### src/rtl/hist_ckpt_pkg.sv
// Shared defaults and pointer/tag types for the history checkpoint controller.
package hist_ckpt_pkg;

    localparam int HIST_W_DEF = 32;
    localparam int DEPTH_DEF  = 8;
    localparam int TAG_W      = $clog2(DEPTH_DEF);

    // Checkpoint index, and queue pointer carrying one extra wrap bit.
    typedef logic [TAG_W-1:0] tag_t;
    typedef logic [TAG_W:0]   ptr_t;

endpackage

### src/rtl/hist_ckpt_ram.sv
// Checkpoint storage: one synchronous write port, one asynchronous read port.
// Contents are deliberately not reset; only live entries are ever read back.
module hist_ckpt_ram #(
    parameter int W     = 32,
    parameter int DEPTH = 8
) (
    input  logic                     clk,
    input  logic                     we,
    input  logic [$clog2(DEPTH)-1:0] waddr,
    input  logic [W-1:0]             wdata,
    input  logic [$clog2(DEPTH)-1:0] raddr,
    output logic [W-1:0]             rdata
);

    logic [W-1:0] mem [DEPTH];

    // Capture the pre-update history of each accepted prediction.
    always_ff @(posedge clk) begin
        if (we) mem[waddr] <= wdata;
    end

    assign rdata = mem[raddr];

endmodule

### src/rtl/hist_ckpt_ctrl.sv
// Speculative global-history tracker with per-branch checkpoints.
// Predictions shift the history and push a checkpoint; a mispredict on a
// live tag restores from that checkpoint and flushes all younger entries.
// Optional build macro HIST_CKPT_STATS_EN adds a saturating mispredict_count.
module hist_ckpt_ctrl
    import hist_ckpt_pkg::*;
#(
    parameter int HIST_W = HIST_W_DEF,
    parameter int DEPTH  = DEPTH_DEF
) (
    input  logic                     clk,
    input  logic                     areset,
    input  logic                     predict_valid,
    input  logic                     predict_taken,
    output logic                     predict_ready,
    output logic [$clog2(DEPTH)-1:0] predict_tag,
    input  logic                     retire_valid,
    input  logic                     train_mispredicted,
    input  logic                     train_taken,
    input  logic [$clog2(DEPTH)-1:0] train_tag,
    output logic [HIST_W-1:0]        predict_history,
    output logic [$clog2(DEPTH):0]   occupancy,
    output logic                     full,
    output logic                     empty
`ifdef HIST_CKPT_STATS_EN
    ,
    output logic [15:0]              mispredict_count
`endif
);

    localparam int            IW      = $clog2(DEPTH);
    localparam logic [IW:0]   PTR_ONE = (IW+1)'(1);
    localparam logic [IW:0]   DEPTH_P = (IW+1)'(DEPTH);

    logic [IW:0]       head_q, tail_q, occ, tag_pos;
    logic [IW-1:0]     rel;
    logic [HIST_W-1:0] hist_q, ckpt_rd;
    logic              accept, retire, live, restore;

    assign occ             = tail_q - head_q;
    assign occupancy       = occ;
    assign full            = (occ == DEPTH_P);
    assign empty           = (occ == '0);
    assign predict_history = hist_q;

    // Mispredict owns the cycle, so a same-cycle predict is refused.
    assign predict_ready = !full && !train_mispredicted;
    assign predict_tag   = tail_q[IW-1:0];
    assign accept        = predict_valid && predict_ready;
    assign retire        = retire_valid && !empty;

    // A tag is live when its distance from head lies inside the occupied window.
    assign rel     = train_tag - head_q[IW-1:0];
    assign live    = ({1'b0, rel} < occ);
    assign restore = train_mispredicted && live;
    assign tag_pos = head_q + {1'b0, rel};

    hist_ckpt_ram #(
        .W     (HIST_W),
        .DEPTH (DEPTH)
    ) u_ram (
        .clk   (clk),
        .we    (accept),
        .waddr (tail_q[IW-1:0]),
        .wdata (hist_q),
        .raddr (train_tag),
        .rdata (ckpt_rd)
    );

    // Pointer and history update; retire composes with either restore or predict.
    always_ff @(posedge clk or posedge areset) begin
        if (areset) begin
            hist_q <= '0;
            head_q <= '0;
            tail_q <= '0;
        end else begin
            if (retire) head_q <= head_q + PTR_ONE;
            if (restore) begin
                hist_q <= {ckpt_rd[HIST_W-2:0], train_taken};
                tail_q <= tag_pos + PTR_ONE;
            end else if (accept) begin
                hist_q <= {hist_q[HIST_W-2:0], predict_taken};
                tail_q <= tail_q + PTR_ONE;
            end
        end
    end

`ifdef HIST_CKPT_STATS_EN
    // Count applied restores, saturating at all-ones.
    always_ff @(posedge clk or posedge areset) begin
        if (areset)
            mispredict_count <= '0;
        else if (restore && (mispredict_count != 16'hFFFF))
            mispredict_count <= mispredict_count + 16'd1;
    end
`endif

endmodule

### config.mk
export PLATFORM = asap7
export DESIGN_NAME = hist_ckpt_ctrl
export DESIGN_NICKNAME = d
export VERILOG_FILES = /design/src/rtl/hist_ckpt_pkg.sv /design/src/rtl/hist_ckpt_ram.sv /design/src/rtl/hist_ckpt_ctrl.sv
export SDC_FILE = /design/constraint.sdc
export NUM_CORES = 1
export LEC_CHECK = 0
export BUFFER_PORTS_ARGS = -buffer_cell BUFx2_ASAP7_75t_R
export CAP_MARGIN = 0
export CORE_MARGIN = 1
export CORE_UTILIZATION = 50
export CORNER = BC
export DETAILED_ROUTE_END_ITERATION = 8
export PLACE_DENSITY = 0.67
export REMOVE_ABC_BUFFERS = 1
export SYNTH_ARGS = -nofsm -noshare
export SYNTH_HDL_FRONTEND = slang
export SYNTH_SLANG_ARGS = --single-unit
### constraint.sdc
# times in ps, capacitances in fF
create_clock -name clk -period 330 [get_ports clk]
set_input_delay 16.5 -clock clk [delete_from_list [all_inputs] [get_ports clk]]
set_output_delay 16.5 -clock clk [all_outputs]
set_load 1 [all_outputs]
# Word-level counts from Yosys, hierarchy flattened
# Memory sizes are Yosys's and may differ from the RTL's.
# Index checks and enable logic that the tools add are counted.
[word_totals]
out_inout_bits = 42
mem_count = 1
word_cells = 27
ramBits = 256
input_bits = 10
regBits = 40
[memory_table]
columns = ["memory", "depth", "width", "rd", "rd_clocked_by_memory_dff", "write_ports", "line_no", "rtl"]
rows = [
  ["u_ram.mem", 8, 32, 1, 0, 1, "hist_ckpt_ram.sv:15", "logic [W-1:0] mem [DEPTH];"],
]
[classes]
add_sub_neg = 6
magnitude_cmp = 1
reduce_logical = 9
n_eq_ne = 1
muxes = 6
[ops]
columns = ["operator", "n"]
rows = [
  ["two-way mux 32 bit", 2],
  ["adder 4 x 1 -> 4 bit (second input constant)", 3],
  ["two-way mux 4 bit", 2],
  ["adder 4 x 3 -> 4 bit", 1],
  ["equality test 4 bit (second input constant)", 1],
  ["logical AND 1 bit", 4],
  ["zero test 4 bit", 1],
  ["less-than comparator 3 x 4 -> 1 bit", 1],
  ["subtractor 4 bit", 1],
  ["zero test 1 bit", 3],
  ["subtractor 3 bit", 1],
  ["two-way mux 1 bit", 2],
  ["nonzero test 2 bit", 1],
]

# Logic depth before layout (Yosys ltp)
# Gate-level depths: netlist of the first run.
[logic_depth]
depth_word = 7
mapped_depth = 11
mapped_depth_nobuf = 9

# Hierarchy
# A second synthesis of the first run with hierarchy kept.
[unflattened]
cells_unflattened = 1571
area_unflattened_um2 = 205.243
[by_module_without_submodules]
columns = ["module", "instances", "cells_each", "seq_area_each_um2", "area_each_um2"]
rows = [
  ["hist_ckpt_ram", 1, 1298, 74.650, 165.833],
  ["hist_ckpt_ctrl", 1, 273, 15.163, 39.410],
]

# Least setup slack after synthesis of the first run
# No wires, ideal clock.
[synth_path]
path_kind = "reg2reg"
startpoint = "register head_q[0]"
endpoint = "memory u_ram.mem[6][10]"
stages_incl_launch_ff = 12
setup_ps = 15.1
required_time_ps = 314.9
synth_period_minus_slack_ps = 287.7
arrival_ps = 272.7
n_path_buf = 2
setup_slack_ps = 42.3
path_cell_list = "DFFASRHQNx1 INVx1 AND2x2 FAx1 XNOR2x1 XNOR2x1 OR3x2 OA211x2 BUFx3 BUFx3 NAND2x1 OA21x2"
[synth_via]
elab_chain_len = 7
[synth_rtl]
columns = ["item", "line_no", "rtl"]
rows = [
  ["start, declared", "hist_ckpt_ctrl.sv:35", "logic [IW:0] head_q, tail_q, occ, tag_pos;"],
  ["start signal, assigned", "hist_ckpt_ctrl.sv:77", "if (retire) head_q <= head_q + PTR_ONE;"],
  ["subtractor 4 bit", "hist_ckpt_ctrl.sv:40", "assign occ = tail_q - head_q;"],
  ["net occupancy[2]", "hist_ckpt_ctrl.sv:22", "output logic [$clog2(DEPTH):0] occupancy,"],
  ["equality test 4 bit", "hist_ckpt_ctrl.sv:42", "assign full = (occ == DEPTH_P);"],
  ["zero test 1 bit", "hist_ckpt_ctrl.sv:47", "assign predict_ready = !full && !train_mispredicted;"],
  ["logical AND 1 bit", "hist_ckpt_ctrl.sv:47", ""],
  ["logical AND 1 bit", "hist_ckpt_ctrl.sv:49", "assign accept = predict_valid && predict_ready;"],
  ["two-way mux 1 bit", "hist_ckpt_ram.sv:19", "if (we) mem[waddr] <= wdata;"],
  ["two-way mux 1 bit (not written as such)", "hist_ckpt_ram.sv:19", ""],
  ["end, declared", "hist_ckpt_ram.sv:15", ""],
]
# The timed path passes the listed nets, and every way through them passes these cells.

# Worst setup path after layout of the first run
[layout_path]
startpoint = "register head_q[1]"
endpoint = "register hist_q[0], in the netlist predict_history[0]"
[layout_via]
elab_chain_len = 6
word_cells_on_any_way = 10
classes_between = "2 x add/sub; 1 x order compare; 1 x eq/ne; 1 x mux; 5 x reduce/logical"
[layout_rtl]
columns = ["item", "line_no", "rtl"]
rows = [
  ["parallel branches: the longest is 6 deep, another holds subtractor 4 bit", "n/a", ""],
  ["end signal, assigned", "hist_ckpt_ctrl.sv:79", "hist_q <= {ckpt_rd[HIST_W-2:0], train_taken};"],
  ["end signal, assigned", "hist_ckpt_ctrl.sv:82", "hist_q <= {hist_q[HIST_W-2:0], predict_taken};"],
  ["end, declared", "hist_ckpt_ctrl.sv:37", "logic [HIST_W-1:0] hist_q, ckpt_rd;"],
]
# Several ways; the timed one is not identified.
# A chain may end at the register's enable or synchronous reset.

==> impl_results.md, run 1 <==
- Leak: 133.8 nW
- Drc violations: 0
- Vias: 13790
- Clock share of power: roughly 14%
- Clk slew on worst S/H paths: 12 ps
- CP max FO: 17
- Worst path buffer plus inverter count: 5
- Top FF cell, synth: DFFHQNx1
- RSZ-0062 raised after global routing: no
- Max-cap violations: 0
- Top cell type's share of synthesized area: 34.30%
- Ys Warns: 1
- Psw: 0.002617 W
- Family with the most delay on the worst path: buffers and inverters
- Total power: 0.007503 W
- ANT nets after route: 0
- ANT cells: 0
- Mapped cell area: 210.9 µm²
- Initial Util: about half
- Most used cell, CP: BUFx2
- Comb pwr share: 42.4%
- Total gr overflow: 0
- GRT Util Overall: 10.38%
- Largest net degree at the start of global routing: 93
- Slowest cell delay on critical path: 61 ps
- Die X: 22.54 µm
- Maximum clock insertion buffer count: 3
- Num CTS Buffers: 35
- H-tree depth: 2
- # port buffers: 51
- Post-cts resize count: 0
- Arr. time, crit path: 373 ps
- Nets: 1656
- Layout area overhead: 4.847%
- Gpl congestion: ~0.55
- Synth area leaders: DFFHQNx1 34%, NAND2x1 12%, AOI21x1 8.7%
- Detailed placement HPWL: 2592 µm
- Worst slew margin: 30.85%
- Placed cell count: approximately 1700
- Power share of the sequential group: 43.2%
- TritonCTS clock tree: built
- CP Capture Type: flop
- Post-synth cell types: 38
- P per Cell Area: 33940 mW/mm²
- Minimum clock period: 314.7 ps
- Post-synthesis cell count: 1599
- CTS root buf: BUFx4
- Synth area leader: DFFHQNx1
- Worst-Margin Slew: 221.3 ps
- Post-route insts no fill: 1819
- Worst Skew: 5.543 ps
- Startpoint Class: flop
- Vias in the first global route: between 10000 and 15000
- Fraction of layout cells with a size suffix above 1: 38.35%
- Vias/cell: 7.582
- Seq/Total Area, Yosys: 41.49%
- Core area: 414.4 µm²
- Io pins: 52
- FILL cells: 2191
- Sw Ratio: 34.88%
- Worst skew pair latency: 74 ps
- Register bit total from synthesis: 288
- Hold Violations, Final: 0
- Initial DRC Count: 277
- Drt pass-1 iters: 4
- CP Data Required Time: 388 ps
- DIE AREA: roughly 500 µm²
- Hold WC Path Type: in2reg
- Final Cell Area: between 200 and 250 µm²
- Final cycle utilization of the critical path: between 90% and 100%
- Worst VDD drop: 7493 µV
- Critical path class: reg2reg
- Placed cell areas: 210.6 µm²
- Count leader, synth: NAND2x1
- Syn Area/Cell: between 0.1 and 0.15 µm²
- Row Count: 75
- First-pass GRT wire length: 6684 µm
- Clock Sink Count: about 290
- Max Clk Rate: between 3 and 4 GHz
- Run status: finished clean
- Post-layout util: 53.34%
- Final Max Tran Viols: 0
- Synth cell count leaders: 285 x NAND2x1, 248 x DFFHQNx1, 167 x INVx1
- Post-synth ARST share: 13.89%
- Die height: 22.54 µm
- Crit path cell chain: BUFx3 > AOI22x1 > AOI221x1 > XOR2x2 > OA21x2 > BUFx3 > AOI21x1 > BUFx2 > AOI22x1 > BUFx2 > BUFx2
- Slowest library cell on the worst path: DFFASRHQNx1
- Final wirelength: 4381 µm
- P_int: 0.004886 W
- Setup Viol. Count Final: 0
- Per-cell routed wire length: 2.408 µm
==> power groups by stage <==
stage | logic (W) | clock network, W | registers, W
after floorplan | 0.00250 | 0 | 0.00323
after CTS | 0.00308 | 0.00109 | 0.00325
after global placement | 0.00301 | 0 | 0.00329
final | 0.00318 | 0.00108 | 0.00324
after detailed placement | 0.00304 | 0 | 0.00329
after global routing | 0.00333 | 0.00113 | 0.00328
==> cells in the final DEF, fill, tap and decap left out, types with 2 or more instances in the layout <==
| cell | n |
|---|---|
| AO32x1 | 2 |
| OAI21x1 | 3 |
| NOR2x1 | 5 |
| BUFx8 | 30 |
| AND3x1 | 9 |
| FAx1 | 2 |
| BUFx6f | 20 |
| AO21x1 | 2 |
| OR3x1 | 62 |
| XOR2x2 | 5 |
| DFFASRHQNx1 | 40 |
| OR2x2 | 2 |
| AOI21x1 | 157 |
| AND2x2 | 98 |
| INVx2 | 2 |
| XNOR2x2 | 9 |
| OA21x2 | 163 |
| DFFHQNx1 | 248 |
| OA211x2 | 133 |
| BUFx4 | 5 |
| TIEHIx1 | 40 |
| INVx1 | 167 |
| NAND2x1 | 285 |
| AO22x2 | 2 |
| BUFx2 | 78 |
| BUFx3 | 41 |
| AO32x2 | 30 |
| AOI22x1 | 2 |
| BUFx4f | 11 |
| XNOR2x1 | 2 |
| INVx3 | 3 |
==> tightest hold or removal path: stages <==
cell and delay (ps):
BUFx2 17, OA21x2 22, XNOR2x2 17, NAND2x1 5, OA21x2 11
==> path summary, 6_finish.rpt <==
kind,slack (ps),cells past startpoint,from,endpoint
worst max-delay path,15,11,head_q[1],predict_history[0]
worst min-delay path,6,5,train_tag[1],tail_q[2]
worst max register to register,15,11,head_q[1],predict_history[0]
worst min register to register,38,1,u_ram.mem[1][19],u_ram.mem[1][19]
max in group asynchronous,285,6,areset,tail_q[3]
min in group asynchronous,10,6,areset,predict_history[11]
==> cell type report <==
| cell class | instances | area, µm² | share of cell area, % |
|---|---|---|---|
| multi-input cells | 980 | 100.1 | 45.26 |
| well taps | 150 | 4.374 | 1.978 |
| tie cells | 40 | 1.750 | 0.7914 |
| clock inverters | 3 | 0.2187 | 0.09892 |
| flip-flops and latches | 288 | 87.48 | 39.57 |
| clock buffers | 59 | 8.150 | 3.687 |
| repair buffers | 128 | 11.43 | 5.170 |
| inverters | 171 | 7.611 | 3.443 |
==> logic make-up after synthesis <==
logic type	Yosys count	share of synthesized area (%)
AOI/OAI and AO/OA	497	26.67
xor gates and xnor gates	16	1.231
adders and majority gates	2	0.1936
buffers and inverters	330	11.04
DFF	288	41.49
other	1	0.02074
and+or+nand+nor	465	19.36
==> metal layers <==
layer | track usage (%) | wire [µm] | vias to the layer above
M7 | 0 | 0 | -
M6 | 0 | 0 | 0
M5 | 1.733 | 82 | 0
M4 | 2.451 | 381 | 87
M3 | 21.13 | 2139 | 636
M2 | 25.13 | 1778 | 7759
M1 | - | - | 5310
==> registers in the layout, indices dropped and copies added, names as in the netlist <==
register	count
u_ram.mem	248
predict_history	32
head_q	4
tail_q	4
==> per-stage QoR <==
| stage | setup slack (ps) | hold WS [ps] | TNS (ps) |
|---|---|---|---|
| 6_report | 15.29 | 5.848 | 0 |
| 5_1_grt | 6.421 | 3.684 | 0 |
| 4_1_cts | 2.714 | 4.904 | 0 |
| 3_5_place_dp | 29.86 | 30.21 | 0 |
| 3_3_place_gp | 30.81 | 30.25 | 0 |
| 2_1_floorplan | -119.2 | 17.28 | -16429 |
==> repair_timing <==
| item | 4_1_cts | 5_1_grt |
|---|---|---|
| endpoints found under the hold margin | 49 | 0 |
| hold buffers | 16 | 0 |
| setup buffers | 0 | 10 |
| setup endpoints to repair | 0 | 3 |
No activity file was read; power rests on OpenSTA's default activity.
==> run 2, diff against run 1 <==
- CORE_UTILIZATION: 50 -> 60
- PLACE_DENSITY: 0.67 -> 0.78
==> run 2 against run 1 <==
Net effect:
- cell count shrank 1.1%
- clock-buffer cell count grew 4
- sequential power is essentially flat
- setup slack lost 1.6 ps
- clock power grew 7%
- hold slack lost 0.51 ps
- sequential cell count is the same
- first-iteration DRC count grew 8.7%
- combinational power shrank 3%
- register-to-register slack lost 2 ps
- critical path type unchanged
- critical endpoint unchanged
==> impl_results.md, run 2 (synthesis gave the netlist of run 1 again) <==
- CP Data Required Time: 395 ps (+7 ps)
- First-pass GRT wire length: 6576 µm (-1.6%)
- Nets: 1646 (-0.60%)
- Setup Viol. Count Final: 0 (unchanged)
- Hold WC Path Type: in2reg
- RSZ-0062 raised after global routing: no
- Commonest non-fill, non-tap cell in the layout: NAND2x1
- Worst skew pair latency: 71 ps (-3 ps)
- ANT cells: 0 (unchanged)
- Slowest library cell on the worst path: OR3x2
- CTS root buf: BUFx4
- Vias/cell: 7.684 (+1.3%)
- Maximum clock insertion buffer count: 3 (unchanged)
- Crit path cell chain: INVx1 > AND2x2 > FAx1 > XNOR2x1 > XNOR2x1 > OR3x2 > OA21x2 > BUFx3 > AOI21x1 > BUFx2 > AOI22x1 > BUFx2
- CP max FO: 19 (+2)
- Run status: finished clean
- Slowest cell delay on critical path: 43 ps (-19 ps)
- P per Cell Area: 33920 mW/mm² (about the same)
- Worst path buffer plus inverter count: 4 (-1)
- Detailed placement HPWL: 2574 µm (-0.69%)
- Final wirelength: 4178 µm (-4.6%)
- Drt pass-1 iters: 4 (unchanged)
- Vias: 13820 (+0.22%)
- Post-cts resize count: 0 (unchanged)
- Biggest register: u_ram.mem
- Startpoint Class: flop
- Per-cell routed wire length: 2.322 µm (-3.6%)
- Final cycle utilization of the critical path: 95.87% (+0.50 points)
- M3 wire len: 2101 µm (-1.8%)
- # port buffers: 51 (unchanged)
- ANT nets after route: 0 (unchanged)
- Worst Skew: 5.560 ps (+0.01724 ps)
- Family with the most delay on the worst path: buffers and inverters
- Clk slew on worst S/H paths: 11 ps (about the same)
- Most frequent cells in the layout: 285 x NAND2x1, 248 x DFFHQNx1, 167 x INVx1
- Clock Sink Count: 288 (unchanged)
- TritonCTS clock tree: built
- FILL cells: 1837 (-16%)
- Worst-Margin Slew: 252.1 ps (+30.80 ps)
- Initial Util: 60.58% (+9.7 points)
- Core area: 348.1 µm² (-16%)
- Num CTS Buffers: 35 (unchanged)
- Placed cell count: 1720 (-0.64%)
- Leak: 133.7 nW (-0.11%)
- Arr. time, crit path: 381 ps (+8 ps)
- Final Max Tran Viols: 0 (unchanged)
- DR WL M4: 415 µm (+8.9%)
- Max Clk Rate: 3.161 GHz (-0.52%)
- Die height: 20.75 µm (-7.9%)
- Worst slew margin: 21.22% (-9.6 points)
- Max-cap violations: 0 (unchanged)
- H-tree depth: 2 (unchanged)
- DIE AREA: 430.4 µm² (-15%)
- DRT M2 WL: 1570 µm (-12%)
- Max FFs per register: 248 (unchanged)
- Critical path class: reg2reg
- GRT Util Overall: 11.74% (+1.4 points)
- Layout area overhead: 4.598%
- Largest net degree at the start of global routing: 114 (+23%)
- Vias in the first global route: 12750 (+3.2%)
- Hold Violations, Final: 0 (unchanged)
- Drc violations: 0 (unchanged)
- CP Capture Type: flop
- Fraction of layout cells with a size suffix above 1: 38.05% (-0.30 points)
- Final Cell Area: 220.6 µm² (-0.24%)
- Worst VDD drop: 8218 µV (+9.7%)
- Gpl congestion: 0.5476 (+0.26%)
- Minimum clock period: 316.4 ps (+1.650 ps)
- Post-route insts no fill: 1799 (-1.1%)
- Placed cell areas: 210.2 µm² (-0.18%)
- Row Count: 69 (-8.0%)
- Io pins: 52 (unchanged)
- Total gr overflow: 0 (unchanged)
- Die X: 20.75 µm (-7.9%)
- Total power: 0.007481 W (-0.29%)
- Initial DRC Count: 301 (+8.7%)
==> run 2: cell count changes in the layout (fill, tap and decap cells not counted), sizes merged <==
cell  previous run  this run
INV            174       172
BUF            187       181
==> run 2: metrics by stage <==
stage | utilization, % | setup WS (ps) | hold slack (ps) | TNS (ps)
after global routing | 63.36 | 6.302 | 0.8926 | 0
after global placement | 60.40 | 29.21 | 30.68 | 0
after CTS | 63.36 | 16.67 | 0.1088 | 0
final | 63.36 | 13.64 | 5.338 | 0
after floorplan | - | -119.2 | 17.28 | -16429
after detailed placement | 60.40 | 25.18 | 30.84 | 0
==> run 2: worst reg2reg max path: stages (launching register included) <==
cell,delay [ps]
DFFASRHQNx1,42
INVx1,14
AND2x2,21
FAx1,18
XNOR2x1,23
XNOR2x1,21
OR3x2,43
OA21x2,32
BUFx3,35
AOI21x1,21
BUFx2,16
AOI22x1,9
BUFx2,16
==> run 2: cell type report <==
cell class                 instances  area, µm²  share of cell area (%)
clock buffer                      63      9.156                   4.152
inverter                         171      7.611                   3.451
tie                               40      1.750                  0.7933
timing repair buffer             118      10.40                   4.713
sequential                       288      87.48                   39.66
multi-input combinational        980      100.1                   45.37
clock inverter                     1    0.07290                 0.03305
tap                              138      4.024                   1.825
==> run 2: power by group <==
group | total [W] | switching, W | internal (W)
Sequential | 0.00324 | 0.000679 | 0.00256
Clock | 0.00116 | 0.000478 | 0.000681
Combinational | 0.00308 | 0.00144 | 0.00165
==> run 2: final timing paths <==
check                      slack (ps)        startpoint                  end  cells after the start
max reg2reg                        14         head_q[0]   predict_history[0]                     12
max                                14         head_q[0]   predict_history[0]                     12
min                                 5       train_taken   predict_history[0]                      7
max in group asynchronous         288            areset  predict_history[14]                      6
min in group asynchronous          13            areset  predict_history[27]                      6
min reg2reg                        37  u_ram.mem[1][18]     u_ram.mem[1][18]                      1
==> run 2: repair_timing <==
action / in CTS / in global routing
setup buffers: 0 / 0
endpoints found under the setup margin: 0 / 0
hold buffers: 15 / 0
endpoints found under the hold margin: 48 / 0
==> run 2: layer usage <==
layer | vias up | global-route usage (%) | share of wire, %
M1 | 5292 | - | -
M2 | 7729 | 27.81 | 38
M3 | 722 | 24.83 | 50
M4 | 80 | 2.156 | 9.9
M5 | 0 | 2.125 | 2.2
M6 | 0 | 0 | 0
M7 | - | 0 | 0
==> run 3, diff against run 2 <==
- SYNTH_HIERARCHICAL: unset -> 1
- SYNTH_MINIMUM_KEEP_SIZE: unset -> 0
==> run 3 against run 2 <==
Net effect:
- hold slack lost 2.7 ps
- synthesized cell count shrank 4.1%
- register-to-register slack lost 10 ps
- core utilization grew 1.7 points
- cell count shrank 1.7%
- critical path type unchanged
- critical endpoint is now u_ram/mem[2][5]
==> impl_results.md, run 3 <==
- Minimum clock period: 326.7 ps (+10.32 ps)
- Max-cap violations: 0 (unchanged)
- Arr. time, crit path: 392 ps (+11 ps)
- Mapped cell area: 200.4 µm² (-5.0%)
- Die height: 20.28 µm (-2.3%)
- Setup TNS: 0 ps (unchanged)
- DRT M2 WL: 1536 µm (-2.2%)
- Total gr overflow: 0 (unchanged)
- First-pass GRT wire length: 6065 µm (-7.8%)
- CP Capture Type: flop
- Gpl congestion: 0.5799 (+5.9%)
- M3 usage: 22.40% (-2.4 points)
- R2R depth: 14 (+2)
- FILL cells: 1693 (-7.8%)
- TritonCTS clock tree: built
- Drt pass-1 iters: 4 (unchanged)
- Io pins: 52 (unchanged)
- GRT Util Overall: 11.19% (-0.54 points)
- Die X: 20.28 µm (-2.3%)
- Leak: 124.9 nW (-6.5%)
- Largest net degree at the start of global routing: 73 (-36%)
- Row Count: 67 (-2.9%)
- Ys Warns: 33 (+32)
- Vias in the first global route: 11970 (-6.2%)
- Detailed placement HPWL: 2347 µm (-8.8%)
- Final cycle utilization of the critical path: 98.99% (+3.1 points)
- Biggest register: u_ram/mem
- Worst Skew: 5.224 ps (-0.3358 ps)
- # port buffers: 51 (unchanged)
- Vias: 13250 (-4.2%)
- Worst slew margin: 40.23% (+19 points)
- Commonest non-fill, non-tap cell in the layout: AO21x1
- M3 wire len: 1831 µm (-13%)
- Max Clk Rate: 3.061 GHz (-3.2%)
- H-tree depth: 2 (unchanged)
- ANT cells: 0 (unchanged)
- Initial DRC Count: 372 (+24%)
- CP max FO: 38 (+19)
- P per Cell Area: 35650 mW/mm² (+5.1%)
- Run status: finished clean
- Per-cell routed wire length: 2.170 µm (-6.6%)
- Hold Violations, Final: 0 (unchanged)
- Clk slew on worst S/H paths: 13 ps (+2 ps)
- Hold Crit Depth: 5 (-2)
- Worst-Margin Slew: 191.3 ps (-60.81 ps)
- Maximum clock insertion buffer count: 3 (unchanged)
- Max FFs per register: 248 (unchanged)
- Num CTS Buffers: 34 (-2.9%)
- Most frequent cells in the layout: 283 x AO21x1, 253 x NOR2x1, 248 x DFFHQNx1
- Final Max Tran Viols: 0 (unchanged)
- Initial Util: 60.88% (+0.30 points)
- Syn Area/Cell: 0.1306 µm² (-0.92%)
- ANT nets after route: 0 (unchanged)
- Multi-input gate area: 92.86 µm² (-7.2%)
- Final wirelength: 3838 µm (-8.1%)
- CP Data Required Time: 395 ps (about the same)
- Vias/cell: 7.489 (-2.5%)
- GR Util M2: 27.57% (-0.24 points)
- Hold WC Path Type: in2reg
- Worst VDD drop: 11450 µV (+39%)
- Busiest layer in global routing: M2
- Fraction of layout cells with a size suffix above 1: 22.14% (-16 points)
- CTS root buf: BUFx4
- Core area: 329.2 µm² (-5.4%)
- Post-synthesis cell count: 1534 (-4.1%)
- Layout area overhead: 6.809%
- Startpoint Class: flop
- Clock Sink Count: 288 (unchanged)
- Nets: 1623 (-1.4%)
- Worst Hold Slack: 2.630 ps (-2.708 ps)
- GR Util M4: 2.372% (+0.22 points)
- Critical path class: reg2reg
- Drc violations: 0 (unchanged)
- Worst skew pair latency: 70 ps (about the same)
- DIE AREA: 411.1 µm² (-4.5%)
- Setup Viol. Count Final: 0 (unchanged)
- DR WL M4: 382 µm (-8.0%)
- Reg area: 87.48 µm² (unchanged)
## run 3: worst paths after layout
kind	startpoint	endpoint	slack [ps]
max in group asynchronous	areset	predict_history[27]	238
min reg2reg	u_ram/mem[0][24]	u_ram/mem[0][24]	50
max reg2reg	head_q[0]	u_ram/mem[2][5]	3
min in group asynchronous	areset	predict_history[20]	9
min	train_tag[0]	tail_q[0]	3
max	head_q[0]	u_ram/mem[2][5]	3
## run 3: cell type report
class / instances / share of cell area [%]
clock buffer: 58 / 3.923
timing repair buffer: 125 / 5.456
tie: 40 / 0.8173
sequential: 288 / 40.87
multi-input combinational: 944 / 43.38
tap: 134 / 1.825
inverter: 178 / 3.664
clock inverter: 2 / 0.06811
## run 3: critical path, stage by stage (launching register included)
cell	delay [ps]
DFFASRHQNx1	44
INVx1	11
AND2x2	18
INVx2	6
FAx1	20
XNOR2x1	20
XNOR2x2	25
OR3x1	15
INVx2	9
AO21x2	21
INVx2	13
AND4x2	34
BUFx24	24
NOR2x1	14
AO21x1	18
## run 3: stage by stage
stage / instance area [µm²] / std cells / total power (W) / setup slack (ps) / utilization [%]
final: 214.1 / 1769 / 0.007631 / 3.323 / 65.03
after global routing: 214.1 / 1769 / 0.007862 / -0.9338 / 65.03
after CTS: 213.9 / 1768 / 0.007610 / 5.445 / 64.99
after detailed placement: 203.7 / 1686 / 0.006462 / 7.428 / 61.88
after global placement: 203.7 / 1686 / 0.006422 / 12.00 / 61.88
after floorplan: 189.8 / 1450 / 0.005907 / -187.4 / -
## run 3: power breakdown
group | total (W) | leakage [nW] | internal [W] | switching, W
combinational | 0.00331 | 75.4 | 0.00171 | 0.00160
clock | 0.00110 | 7.08 | 0.000624 | 0.000472
sequential | 0.00323 | 42.4 | 0.00264 | 0.000586
total | 0.00763 | 125 | 0.00498 | 0.00265
## run 3: per-layer routing
metal  up-vias  share of wire, %
M7           -                 0
M6           0                 0
M5           0               2.3
M4          81                10
M3         777                48
M2        7185                40
M1        5205                 -
## run 3: repair_timing
action / 4_1_cts / 5_1_grt
setup buffers: 5 / 1
setup endpoints to repair: 2 / 14
pin swaps: 4 / 3
resized for setup: 0 / 2
hold buffers: 17 / 0
endpoints found under the hold margin: 30 / 0
